--- config.mk ---
export PLATFORM = ihp-sg13g2
export DESIGN_NAME = median_filter_sched_mc
export DESIGN_NICKNAME = d
export VERILOG_FILES = /design/src/rtl/median_filter_sched_mc.sv
export SDC_FILE = /design/constraint.sdc
export NUM_CORES = 1
export LEC_CHECK = 0
export BUFFER_PORTS_ARGS = -buffer_cell sg13g2_buf_2
export CORE_MARGIN = 25
export CORE_UTILIZATION = 49
export DETAILED_ROUTE_END_ITERATION = 8
export PLACE_DENSITY = 0.87
export SETUP_SLACK_MARGIN = 0.4
export SYNTH_ARGS = -nofsm -noshare
export SYNTH_HDL_FRONTEND = slang
export SYNTH_SLANG_ARGS = --single-unit
export TNS_END_PERCENT = 5
--- constraint.sdc ---
create_clock -name clk -period 2.4 [get_ports clk]
set_input_delay 0.36 -clock clk [delete_from_list [all_inputs] [get_ports clk]]
set_output_delay 0.36 -clock clk [all_outputs]
set_load 0.005 [all_outputs]
--- src/rtl/median_filter_sched_mc.sv ---
// Median filter line scheduler. Pops a shared multi-channel line stack,
// feeds an external fixed-latency core, and re-times the middle-line pixel
// and frame tags so border, bypass and core results leave together.
module median_filter_sched_mc #(
  parameter int SIZE  = 3,
  parameter int NCH   = 2,
  parameter int DW_VD = 14,
  parameter int DW_MD = 16,
  parameter int LAT   = 4
) (
  input  logic                          clk,
  input  logic                          rstb,
  input  logic [DW_MD-1:0]              cfg_iw,
  input  logic [DW_MD-1:0]              cfg_ih,
  input  logic                          cfg_bypass,
  input  logic                          cfg_border,
  input  logic                          frm_abort,
  input  logic [SIZE*NCH*(DW_VD+1)-1:0] line_stack_dout,
  output logic                          line_stack_rd_en,
  input  logic [15:0]                   rcvd_line_cntr,
  output logic [15:0]                   sent_line_cntr,
  output logic [SIZE*NCH*DW_VD-1:0]     core_din,
  input  logic [NCH*DW_VD-1:0]          core_dout,
  input  logic                          core_dout_val,
  output logic [NCH*DW_VD-1:0]          out_dat,
  output logic                          out_val,
  output logic                          out_sof,
  output logic                          out_eol,
  input  logic                          out_rdy,
  output logic                          err_sync
);

  localparam int HALF = SIZE / 2;
  localparam int PW   = NCH * DW_VD;
  localparam int EW   = DW_VD + 1;

  typedef enum logic [1:0] {S_WAIT, S_FILL, S_SEND, S_FEND} state_t;

  state_t           state, state_nx;
  logic [DW_MD-1:0] pix_cnt, pix_nx;
  logic [2:0]       fill_cnt, fill_nx;
  logic [15:0]      sent_nx;
  logic [DW_MD-1:0] iw_q, ih_q;
  logic             bypass_q, border_q;
  logic [15:0]      ih16;
  logic             free_to_send, last_pix, issue, border, tag_sof;

  logic [PW-1:0]       mid_pix;
  logic [NCH-1:0]      mid_mask;
  logic [SIZE*NCH-1:0] all_mask;
  logic                unused_mask;

  // Delay line entries, stage 0 captured at the issuing pop.
  logic          vld_p [LAT];
  logic          sof_p [LAT];
  logic          eol_p [LAT];
  logic          brd_p [LAT];
  logic [PW-1:0] pix_p [LAT];

  assign ih16     = 16'(ih_q);
  assign last_pix = (pix_cnt == iw_q - 1'b1);
  assign tag_sof  = (sent_line_cntr == 16'd0) && (pix_cnt == '0);

  // Once the frame is partly received, only send when a full kernel of lines
  // below the current line is already in the stack.
  assign free_to_send = (rcvd_line_cntr < ih16) ?
                        ((rcvd_line_cntr - sent_line_cntr) > 16'(HALF)) : 1'b1;

  // Only the middle-line masks matter; the others are folded away.
  assign unused_mask = ^all_mask;

  // Any masked channel on the middle line marks the whole position as border.
  assign border = (sent_line_cntr < 16'(HALF)) ||
                  (sent_line_cntr >= ih16 - 16'(HALF)) ||
                  (pix_cnt < DW_MD'(HALF)) ||
                  (pix_cnt >= iw_q - DW_MD'(HALF)) ||
                  !(&mid_mask);

  // Strip mask bits for the core and pick out the middle line.
  always_comb begin
    core_din = '0;
    mid_pix  = '0;
    mid_mask = '0;
    all_mask = '0;
    for (int l = 0; l < SIZE; l++) begin
      for (int c = 0; c < NCH; c++) begin
        core_din[(l*NCH+c)*DW_VD +: DW_VD] = line_stack_dout[(l*NCH+c)*EW +: DW_VD];
        all_mask[l*NCH+c]                  = line_stack_dout[(l*NCH+c)*EW + DW_VD];
      end
    end
    for (int c = 0; c < NCH; c++) begin
      mid_pix[c*DW_VD +: DW_VD] = line_stack_dout[(HALF*NCH+c)*EW +: DW_VD];
      mid_mask[c]               = line_stack_dout[(HALF*NCH+c)*EW + DW_VD];
    end
  end

  // Next-state, pop strobe and counter updates.
  always_comb begin
    state_nx         = state;
    line_stack_rd_en = 1'b0;
    issue            = 1'b0;
    pix_nx           = pix_cnt;
    fill_nx          = fill_cnt;
    sent_nx          = sent_line_cntr;
    case (state)
      S_WAIT: begin
        if ((fill_cnt < 3'(HALF)) && (rcvd_line_cntr > {13'd0, fill_cnt}) && out_rdy)
          state_nx = S_FILL;
        else if ((fill_cnt == 3'(HALF)) && out_rdy && free_to_send)
          state_nx = S_SEND;
      end
      S_FILL: begin
        line_stack_rd_en = 1'b1;
        if (last_pix) begin
          pix_nx   = '0;
          fill_nx  = fill_cnt + 3'd1;
          state_nx = S_WAIT;
        end else begin
          pix_nx = pix_cnt + 1'b1;
        end
      end
      S_SEND: begin
        line_stack_rd_en = out_rdy;
        issue            = out_rdy;
        if (out_rdy) begin
          if (last_pix) begin
            pix_nx   = '0;
            sent_nx  = sent_line_cntr + 16'd1;
            state_nx = (sent_line_cntr == ih16 - 16'd1) ? S_FEND : S_WAIT;
          end else begin
            pix_nx = pix_cnt + 1'b1;
          end
        end
      end
      S_FEND: begin
        if (rcvd_line_cntr == 16'd0) begin
          sent_nx  = '0;
          pix_nx   = '0;
          fill_nx  = '0;
          state_nx = S_WAIT;
        end
      end
      default: state_nx = S_WAIT;
    endcase
    if (frm_abort)
      state_nx = S_FEND;
  end

  // State and position counters.
  always_ff @(posedge clk or negedge rstb) begin
    if (!rstb) begin
      state          <= S_WAIT;
      pix_cnt        <= '0;
      fill_cnt       <= '0;
      sent_line_cntr <= '0;
    end else begin
      state          <= state_nx;
      pix_cnt        <= pix_nx;
      fill_cnt       <= fill_nx;
      sent_line_cntr <= sent_nx;
    end
  end

  // Frame configuration is captured only while idle between frames.
  always_ff @(posedge clk or negedge rstb) begin
    if (!rstb) begin
      iw_q     <= '0;
      ih_q     <= '0;
      bypass_q <= 1'b0;
      border_q <= 1'b0;
    end else if (state == S_WAIT && sent_line_cntr == 16'd0 && fill_cnt == 3'd0) begin
      iw_q     <= cfg_iw;
      ih_q     <= cfg_ih;
      bypass_q <= cfg_bypass;
      border_q <= cfg_border;
    end
  end

  // Free-running delay line matching the core latency.
  always_ff @(posedge clk or negedge rstb) begin
    if (!rstb) begin
      for (int i = 0; i < LAT; i++) begin
        vld_p[i] <= 1'b0;
        sof_p[i] <= 1'b0;
        eol_p[i] <= 1'b0;
        brd_p[i] <= 1'b0;
        pix_p[i] <= '0;
      end
    end else begin
      vld_p[0] <= issue;
      sof_p[0] <= issue & tag_sof;
      eol_p[0] <= issue & last_pix;
      brd_p[0] <= border;
      pix_p[0] <= mid_pix;
      for (int i = 1; i < LAT; i++) begin
        vld_p[i] <= vld_p[i-1];
        sof_p[i] <= sof_p[i-1];
        eol_p[i] <= eol_p[i-1];
        brd_p[i] <= brd_p[i-1];
        pix_p[i] <= pix_p[i-1];
      end
    end
  end

  // Output select: middle pixel, forced zero, or core result.
  always_comb begin
    out_val = vld_p[LAT-1];
    out_sof = vld_p[LAT-1] & sof_p[LAT-1];
    out_eol = vld_p[LAT-1] & eol_p[LAT-1];
    out_dat = '0;
    if (vld_p[LAT-1]) begin
      if (bypass_q || (brd_p[LAT-1] && !border_q))
        out_dat = pix_p[LAT-1];
      else if (brd_p[LAT-1])
        out_dat = '0;
      else
        out_dat = core_dout;
    end
  end

  // Sticky flag: the core missed a result we were about to use.
  always_ff @(posedge clk or negedge rstb) begin
    if (!rstb)
      err_sync <= 1'b0;
    else if (vld_p[LAT-1] && !brd_p[LAT-1] && !bypass_q && !core_dout_val)
      err_sync <= 1'b1;
  end

endmodule

==> flow_metrics.py, run 1 <==
metrics = {
    "hold_path": {
        "hold_path_depth": 1,
        "hold_class": "in2reg",
        "min-delay-start": "line_stack_dout[51]",
        "holdPathEnd": "pix_p[104]$_DFF_PN0_",
    },
    "sta": {
        "min_period_over_period": 0.8882,
        "final_max_slew_viol_count": 0,
        "final.setup.tns_ps": 0,
        "holdWs_ps": 80.15,
        "slew_headroom": 0.8431,
        "fmax_mhz": 469.1,
        "fin_skew_ps": 11.41,
        "worst_pin_slew_ps": 393.4,
        "setup_viol": 0,
        "drv_fanout": 1,
        "fin_ws_ps": 268.4,
        "hold_viol_final": 0,
        "post-route-min-period_ps": 2132,
        "rsz0062_at_grt": "true",
    },
    "placement": {
        "place_inst": 1283,
        "dp_hpwl_microns": 31450,
        "io_buffers": 189,
        "pre_cts_ws_ps": 68.53,
        "gp_congestion": 0.5570,
        "placed_cell_area_sq_um": 20110,
    },
    "clocking": {
        "clk_pin_slew_ps": 30,
        "cts_sinks": 200,
        "cts_tree": "done",
        "root_buffer": "buf_8",
        "numCtsBuffers": 49,
        "clock_latency_ps": 370,
        "htree_levels": 5,
        "clk_path_buf_depth": 3,
    },
    "synth": {
        "synth_mux_area_frac": 0.02865,
        "syn_inst": 1171,
        "synth_seq_cells": 200,
        "netlist_area_sq_um": 19000,
        "syn_area_per_cell_sq_um": 16.23,
        "yosys.cell_types.count": 35,
        "ys_seq_area_frac": 0.5157,
        "synth.area.top_cells": "dfrbpq_1 52%, buf_1 6.7%, o21ai_1 4.1%",
        "synthDominantCellAreaShare": 0.5157,
        "synth-simple-area-share": 0.1956,
        "yosys.area_share.xor_xnor": 0.04889,
        "synth_top_area_cell": "dfrbpq_1",
        "syn_nets": 1344,
        "synth_compound_area_frac": 0.1129,
        "synth_comb_area_leader": "simple AND/OR/NAND/NOR gates",
        "yosysWarnings": 1,
    },
    "pwr": {
        "clkPwrFrac": 0.384,
        "p_leak_nw": 1138,
        "switching_share": 0.1533,
        "powerDensity_nw_per_um2": 355.6,
        "seq_power_share": 0.581,
        "finalPower_mw": 7.823,
        "combPwrFrac": 0.035,
        "p_sw_mw": 1.199,
        "peakVddDrop_uv": 6686,
        "intPower_mw": 6.623,
    },
    "floorplanning": {
        "row_count": 51,
        "initial_core_util": 0.5021,
        "io_pins": 306,
        "core_area_sq_um": 37850,
        "die_area_sq_um": 60970,
        "taps": 0,
        "die_w_microns": 246.9,
        "die_y_microns": 246.9,
    },
    "routing": {
        "drtIter0Drc": 533,
        "viasPerCell": 6.448,
        "post_drt_wl_per_cell_microns": 29.46,
        "ant_nets": 0,
        "routed_wl_microns": 40450,
        "drc": 0,
        "num_vias": 8853,
        "drtPass1Iterations": 5,
    },
    "final_layout": {
        "diodes": 0,
        "fin_nets": 1540,
        "area_growth_pct": 15.77,
        "layout_commonest_cell": "buf_2",
        "layout-drive-gt1-share": 0.2039,
        "mostFrequentLayoutCells": "202 x buf_2, 193 x dfrbpq_1, 130 x buf_1, 87 x nor2_1, 85 x o21ai_1",
        "instances_no_fill": 1373,
        "post-route-util": 0.5813,
        "final_area_sq_um": 22000,
    },
    "run": {
        "maxCapViolCount": 0,
    },
    "worst_setup_path": {
        "path_max_fanout": 4,
        "crit_top_cell": "buf_1",
        "cp_slowest_cell": "dfrbpq_2",
        "cp.arrival_ps": 2370,
        "worst_setup_path_end_kind": "register",
        "r2r_start": "iw_q[1]$_DFFE_PN0P_",
        "cp-start-kind": "register",
        "crit_required_ps": 2630,
        "reg2regPathDepth": 21,
        "r2r_end": "brd_p[3]$_DFF_PN0_",
        "slowest_delay_ps": 190,
        "criticalPathCategory": "reg2reg",
        "reg2reg_slack_ps": 270,
        "worstPathCellList": "nor4_2 > buf_2 > buf_8 > nand3_1 > buf_1 > buf_1 > buf_1 > buf_1 > buf_1 > buf_1 > buf_1 > buf_1 > buf_1 > buf_2 > buf_1 > o21ai_1 > a21oi_2 > o21ai_1 > nand2_2 > o21ai_1 > nand3_1",
    },
    "global_route": {
        "grt_max_degree": 17,
        "grt_pass1_vias": 8717,
        "antenna_found_initial": 0,
        "grt_usage": 0.08641,
        "grt_overflow_total": 0,
        "grt_pass1_wl_microns": 61630,
    },
    "run_status": {
        "violations": "max-fanout violations",
        "outcome": "finished with violations",
    },
}
==> metal layers <==
metal   wire [microns]  up-vias  track usage
Metal5               0        -            0
Metal4            2175        0     0.005703
Metal3           16130      379       0.1233
Metal2           22140     4032       0.2284
Metal1               -     4442            -
==> logic make-up after synthesis <==
group / Yosys count
DFF: 200
and+or+nand+nor: 404
muxes: 30
AOI/OAI and AO/OA: 210
buffers and inverters: 263
xor gates and xnor gates: 64
==> cell usage after synthesis, drive strengths merged <==
| cell type | instances |
|---|---|
| dfrbpq | 200 |
| o21ai | 85 |
| buf | 188 |
| nor2b | 34 |
| xnor2 | 41 |
| nor3 | 19 |
| nand2b | 28 |
| and3 | 5 |
| nand2 | 66 |
| xor2 | 23 |
| a21oi | 45 |
| or3 | 5 |
| and4 | 10 |
| inv | 75 |
| a21o | 11 |
| nand4 | 26 |
| nand3 | 37 |
| a22oi | 51 |
| nand3b | 13 |
| nor2 | 89 |
| and2 | 25 |
| or2 | 10 |
| mux2 | 30 |
| a221oi | 18 |
| nor4 | 28 |
| or4 | 9 |
==> worst max-delay path by stage <==
stage                               to  slack, ps                           from  cells after the start
3_5_place_dp      state[0]$_DFFE_PN0P_         70              rcvd_line_cntr[1]                     13
4_1_cts           state[0]$_DFFE_PN0P_        350  sent_line_cntr[0]$_DFFE_PN0P_                     11
3_3_place_gp      state[0]$_DFFE_PN0P_        120              rcvd_line_cntr[0]                     12
2_1_floorplan  pix_cnt[15]$_DFFE_PN0P_        330              rcvd_line_cntr[9]                     15
5_1_grt             brd_p[3]$_DFF_PN0_        130            iw_q[1]$_DFFE_PN0P_                     21
6_report            brd_p[3]$_DFF_PN0_        270            iw_q[1]$_DFFE_PN0P_                     21
==> sequential cells by signal, indices dropped and copies added (netlist names) <==
| register | cells |
|---|---|
| border_q | 1 |
| brd_p | 4 |
| bypass_q | 1 |
| eol_p | 4 |
| err_sync | 1 |
| fill_cnt | 3 |
| ih16 | 16 |
| iw_q | 16 |
| out_val | 1 |
| pix_cnt | 16 |
| pix_p | 112 |
| sent_line_cntr | 16 |
| sof_p | 4 |
| state | 2 |
| vld_p | 3 |
==> worst max-delay path, delay by kind of cell, from the launching register on <==
family | cells | cell delay, ps
AO/OA/AOI/OAI | 4 | 400
buffers and inverters | 13 | 1000
flip-flops | 1 | 190
AND/OR/NAND/NOR | 4 | 420
==> final cells by class <==
type	instances	area, sq um
Clock buffer	49	1504
Clock inverter	8	43.55
Fill cell	1956	15850
Inverter	75	408.2
Multi-Input combinational cell	708	7434
Sequential cell	200	9810
Timing Repair Buffer	333	2800
==> power by group through the flow <==
| stage | Clock (mW) | Sequential (mW) | Combinational [mW] |
|---|---|---|---|
| finish | 3.00 | 4.55 | 0.273 |
| CTS | 3.04 | 4.55 | 0.272 |
| global route | 3.18 | 4.55 | 0.301 |
| global placement | 0 | 4.58 | 0.262 |
| detailed placement | 0 | 4.58 | 0.270 |
| floorplan | 0 | 4.56 | 0.169 |
==> timing repair <==
item                                    CTS  global route
setup buffers                            27             6
cloned                                    0             0
endpoints found under the hold margin     0             0
hold buffers                              0             0
gates resized for setup                  13             8
endpoints found under the setup margin   57            61
pin swaps                                15            10
Note: power is estimated with default switching activity, not from simulation.
==> run 2: changes to the inputs <==
CORE_UTILIZATION = 45   (was 49)
PLACE_DENSITY = 0.81   (was 0.87)
TNS_END_PERCENT = 100   (was 5)
==> run 2 against run 1 <==
  * The run still ends with max-fanout violations unresolved
  * Cell area up 2.5%
  * Sequential cell count is the same
  * Count of clock-buffer cells in the layout unchanged
  * Non-clock buffer count is 31 higher
==> flow_metrics.py, run 2 (synthesized netlist as in run 1, its figures left out) <==
metrics = {
    "clocking": {
        "numCtsBuffers": 49,
        "cts_tree": "done",
        "htree_levels": 5,
        "clk_pin_slew_ps": 40,
        "clock_latency_ps": 370,
        "root_buffer": "buf_8",
        "cts_sinks": 200,
        "clk_path_buf_depth": 3,
        "hold_buffers": 0,
    },
    "worst_setup_path": {
        "path_max_fanout": 6,
        "crit_required_ps": 2660,
        "worst_setup_path_end_kind": "register",
        "criticalPathCategory": "reg2reg",
        "cp_slowest_cell": "nor4_2",
        "slowest_delay_ps": 210,
        "cp.arrival_ps": 2390,
        "worstPathCellList": "nor4_2 > buf_2 > and4_1 > nand3b_1 > mux2_1 > a221oi_1 > nand4_1 > buf_4 > nor3_2 > nand4_1 > xnor2_1 > and2_1",
        "crit_top_cell": "nand4_1",
        "cp-start-kind": "register",
    },
    "sta": {
        "setup_viol": 0,
        "post-route-min-period_ps": 2135,
        "worst_pin_slew_ps": 473.8,
        "rsz0062_at_grt": "true",
        "final.setup.tns_ps": 0,
        "min_period_over_period": 0.8897,
        "hold_viol_final": 0,
        "fmax_mhz": 468.3,
        "final_max_slew_viol_count": 0,
        "drv_fanout": 1,
        "slew_headroom": 0.8110,
        "fin_skew_ps": 13.54,
    },
    "global_route": {
        "grt_max_degree": 17,
        "grt_pass1_vias": 8691,
        "grt_overflow_total": 0,
        "grt_pass1_wl_microns": 61500,
        "antenna_found_initial": 0,
        "grt_usage": 0.08057,
    },
    "routing": {
        "viasPerCell": 6.329,
        "post_drt_wl_per_cell_microns": 29.24,
        "drtIter0Drc": 659,
        "drtPass1Iterations": 5,
        "num_vias": 8886,
        "drc": 0,
        "routed_wl_microns": 41060,
        "ant_nets": 0,
    },
    "final_layout": {
        "top_register": "pix_p",
        "layout_commonest_cell": "buf_2",
        "fin_nets": 1571,
        "fill_cells": 2186,
        "multi_input_area_sq_um": 7597,
        "area_growth_pct": 18.66,
        "seq_area_sq_um": 9823,
        "diodes": 0,
        "mostFrequentLayoutCells": "217 x buf_2, 186 x dfrbpq_1, 138 x buf_1, 85 x o21ai_1, 81 x inv_1",
        "largest_reg_flops": 112,
        "post-route-util": 0.5491,
        "layout-drive-gt1-share": 0.2436,
    },
    "floorplanning": {
        "taps": 0,
        "die_w_microns": 255.5,
        "die_y_microns": 255.5,
        "die_area_sq_um": 65280,
        "row_count": 53,
        "io_pins": 306,
        "core_area_sq_um": 41060,
        "initial_core_util": 0.4628,
    },
    "run_status": {
        "outcome": "finished with violations",
        "violations": "max-fanout violations",
    },
    "placement": {
        "io_buffers": 189,
        "dp_hpwl_microns": 31670,
        "gp_congestion": 0.5287,
    },
    "pwr": {
        "p_leak_nw": 1315,
        "peakVddDrop_uv": 4623,
        "powerDensity_nw_per_um2": 346.5,
    },
    "hold_path": {
        "hold_class": "in2reg",
    },
    "run": {
        "maxCapViolCount": 0,
    },
}
run 2: metrics by stage:
| stage | setup WS, ps | std cells | cell area [sq um] | hold WS, ps | power (mW) |
|---|---|---|---|---|---|
| global placement | 16.39 | 1282 | 20110 | 183.9 | 4.842 |
| floorplan | 329.6 | 1171 | 19200 | 183.6 | 4.727 |
| CTS | 348.2 | 1373 | 22090 | 56.77 | 7.842 |
| finish | 264.7 | 1404 | 22550 | 83.16 | 7.812 |
| detailed placement | 26.89 | 1282 | 20110 | 184.2 | 4.853 |
| global route | 64.09 | 1404 | 22550 | 42.94 | 8.031 |
run 2: per-layer routing:
| metal | track usage | part of all wire | vias up | routed length [microns] |
|---|---|---|---|---|
| Metal5 | 0 | 0.00019 | - | 8 |
| Metal4 | 0.003050 | 0.046 | 2 | 1875 |
| Metal3 | 0.1164 | 0.40 | 350 | 16420 |
| Metal2 | 0.2135 | 0.55 | 4037 | 22750 |
| Metal1 | - | - | 4497 | - |
run 2: report_power, final:
group | internal, mW | switching, mW | total [mW]
Sequential | 4.51 | 0.0395 | 4.55
Clock | 1.99 | 0.999 | 2.99
Combinational | 0.124 | 0.148 | 0.272
Total | 6.62 | 1.19 | 7.81
run 2: repair_timing:
action	4_1_cts	5_1_grt
setup buffers	34	31
resized for setup	43	40
pin swaps	22	40
hold endpoints to repair	0	0
gates cloned	0	0
setup endpoints to repair	49	46
run 2: final cells by class:
cell class,count,area share
sequential,200,0.4357
multi-input combinational,708,0.3369
timing repair buffer,364,0.1405
clock buffer,49,0.06671
inverter,75,0.01827
clock inverter,8,0.001931
run 2: critical path: cells and delay by family (launching register included):
kind | cells | cell delay, ps
xor gates and xnor gates | 1 | 100
muxes | 1 | 150
and+or+nand+nor | 7 | 1150
buffers and inverters | 2 | 270
AOI/OAI and AO/OA | 1 | 160
DFF | 1 | 190
run 2: final timing paths:
| kind | from | end | slack [ps] | depth (start not counted) |
|---|---|---|---|---|
| max in group asynchronous | rstb | pix_p[56]$_DFF_PN0_ | 1460 | 4 |
| worst max-delay path | iw_q[6]$_DFFE_PN0P_ | sent_line_cntr[7]$_DFFE_PN0P_ | 260 | 12 |
| worst min register to register | brd_p[2]$_DFF_PN0_ | brd_p[1]$_DFF_PN0_ | 190 | 0 |
| min in group asynchronous | rstb | pix_p[109]$_DFF_PN0_ | 360 | 2 |
| worst max register to register | iw_q[6]$_DFFE_PN0P_ | sent_line_cntr[7]$_DFFE_PN0P_ | 260 | 12 |
| worst min-delay path | line_stack_dout[38] | pix_p[92]$_DFF_PN0_ | 80 | 1 |
==> run 3: changes to the inputs <==
CELL_PAD_IN_SITES_DETAIL_PLACEMENT = 0   (was not set)
CELL_PAD_IN_SITES_GLOBAL_PLACEMENT = 2   (was not set)
CORE_UTILIZATION = 31   (was 45)
PLACE_DENSITY = 0.86   (was 0.81)
==> run 3 against run 2 <==
  * The run still ends with max-fanout violations unresolved
  * Count of clock-buffer cells in the layout did not move
  * Global-route usage is 1.9 points lower
  * Wire length increased by 3.3%
  * Die area increased by 36%
  * Worst hold slack got worse by 2.8 ps
  * Utilization decreased by 18 points
  * Total power hardly changed
  * Sequential power about the same
  * First-iteration DRC count down 30%
  * Critical path type unchanged
  * Largest cell class unchanged
==> flow_metrics.py, run 3 (synthesized netlist as in run 1, its figures left out) <==
metrics = {
    "run_status": {
        "outcome": "finished with violations",
        "violations": "max-fanout violations",
    },
    "floorplanning": {
        "die_w_microns": 297.6,
        "die_area_sq_um": 88560,
        "core_area_sq_um": 60620,
        "taps": 0,
        "row_count": 65,
        "die_y_microns": 297.6,
        "initial_core_util": 0.3135,
        "io_pins": 306,
    },
    "sta": {
        "setup_viol": 0,
        "rsz0062_at_grt": "true",
        "fin_skew_ps": 7.635,
        "final.setup.tns_ps": 0,
        "hold_viol_final": 0,
        "post-route-min-period_ps": 2160,
        "fmax_mhz": 462.9,
        "drv_fanout": 1,
        "min_period_over_period": 0.9000,
        "worst_pin_slew_ps": 392.5,
        "holdWs_ps": 80.35,
        "final_max_slew_viol_count": 0,
        "slew_headroom": 0.8435,
    },
    "clocking": {
        "cts_sinks": 200,
        "clock_latency_ps": 370,
        "numCtsBuffers": 49,
        "clk_path_buf_depth": 3,
        "hold_buffers": 0,
        "clk_pin_slew_ps": 30,
        "cts_tree": "done",
        "root_buffer": "buf_8",
        "htree_levels": 5,
    },
    "worst_setup_path": {
        "r2r_start": "iw_q[1]$_DFFE_PN0P_",
        "criticalPathCategory": "reg2reg",
        "crit_required_ps": 2640,
        "r2r_end": "brd_p[3]$_DFF_PN0_",
        "path_max_fanout": 5,
        "reg2regPathDepth": 18,
        "cp-start-kind": "register",
        "worst_setup_path_end_kind": "register",
        "cp.arrival_ps": 2400,
        "reg2reg_slack_ps": 240,
    },
    "final_layout": {
        "area_growth_pct": 17.44,
        "largest_reg_flops": 112,
        "top_register": "pix_p",
        "instances_no_fill": 1386,
        "layout-drive-gt1-share": 0.2287,
        "mostFrequentLayoutCells": "213 x buf_2, 195 x dfrbpq_1, 122 x buf_1, 85 x o21ai_1, 83 x inv_1",
        "layout_commonest_cell": "buf_2",
        "fill_cells": 3848,
        "diodes": 0,
        "fin_nets": 1553,
    },
    "placement": {
        "place_inst": 1282,
        "dp_hpwl_microns": 33720,
        "io_buffers": 189,
        "gp_congestion": 0.4980,
    },
    "pwr": {
        "p_leak_nw": 2521,
        "peakVddDrop_uv": 3475,
        "combPwrFrac": 0.035,
        "clkPwrFrac": 0.382,
        "p_sw_mw": 1.184,
        "seq_power_share": 0.582,
        "finalPower_mw": 7.810,
        "powerDensity_nw_per_um2": 350.0,
        "intPower_mw": 6.624,
        "switching_share": 0.1516,
    },
    "global_route": {
        "grt_overflow_total": 0,
        "grt_pass1_wl_microns": 63010,
        "antenna_found_initial": 0,
        "grt_pass1_vias": 8639,
        "grt_usage": 0.06152,
        "grt_max_degree": 17,
    },
    "routing": {
        "drtPass1Iterations": 4,
        "num_vias": 8461,
        "drtIter0Drc": 459,
        "routed_wl_microns": 42420,
        "post_drt_wl_per_cell_microns": 30.60,
        "viasPerCell": 6.105,
        "drc": 0,
        "ant_nets": 0,
    },
    "hold_path": {
        "hold_class": "in2reg",
        "hold_path_depth": 1,
        "min-delay-start": "line_stack_dout[50]",
        "holdPathEnd": "pix_p[103]$_DFF_PN0_",
    },
    "run": {
        "maxCapViolCount": 0,
    },
}
## run 3: cell types whose count changed in the layout (fill, tap and decap cells not counted), sizes merged
cell	delta
buf	-18
## run 3: layer usage
layer / wire length, microns / share of wire / global-route usage
Metal5: 11 / 0.00026 / 0
Metal4: 1081 / 0.025 / 0.002266
Metal3: 16600 / 0.39 / 0.08899
Metal2: 24720 / 0.58 / 0.1628
## run 3: worst max-delay path, stage by stage (launching register included)
cell      delay, ps
dfrbpq_2        180
nor4_2          280
and4_2          290
nand3b_1        140
buf_1           100
buf_1            70
buf_1            70
buf_1            70
buf_1            60
buf_1            60
buf_1            60
buf_1            60
buf_2            70
xor2_1          100
or2_1           120
o21ai_1          40
o21ai_1         100
nor2_1           70
nand3_1          70
## run 3: worst max-delay path by stage
stage,cells after the start,end,slack (ps),from
after floorplan,15,pix_cnt[15]$_DFFE_PN0P_,330,rcvd_line_cntr[9]
after global placement,13,state[0]$_DFFE_PN0P_,110,rcvd_line_cntr[2]
after detailed placement,12,state[0]$_DFFE_PN0P_,70,rcvd_line_cntr[0]
after CTS,13,sent_line_cntr[8]$_DFFE_PN0P_,230,iw_q[0]$_DFFE_PN0P_
after global routing,18,brd_p[3]$_DFF_PN0_,20,iw_q[1]$_DFFE_PN0P_
final,18,brd_p[3]$_DFF_PN0_,240,iw_q[1]$_DFFE_PN0P_
## run 3: cell type report
class	count	area, sq um	share of cell area
clock inverters	8	43.55	0.001951
multi-input cells	708	7512	0.3366
flip-flops and latches	200	9807	0.4395
repair buffers	346	3041	0.1363
clock buffers	49	1504	0.06740
inverters	75	408.2	0.01829
## run 3: stage by stage
stage                     setup slack, ps  utilization  cell area, sq um
after floorplan                     329.6            -             19200
after global placement              113.0       0.3322             20140
after detailed placement            69.80       0.3322             20140
after CTS                           233.7       0.3632             22020
after global routing                24.20       0.3681             22320
final                               239.9       0.3681             22320
## run 3: timing repair
item                       CTS  global route
gates resized for setup     16            36
setup endpoints to repair   47            67
pin swaps                   22            29
setup buffers               34            13
## run 3: power by group through the flow
stage	sequential [mW]	combinational [mW]	clock, mW
after floorplan	4.56	0.169	0
after global placement	4.58	0.275	0
after detailed placement	4.58	0.277	0
after CTS	4.55	0.279	3.04
after global routing	4.55	0.307	3.19
final	4.55	0.276	2.99
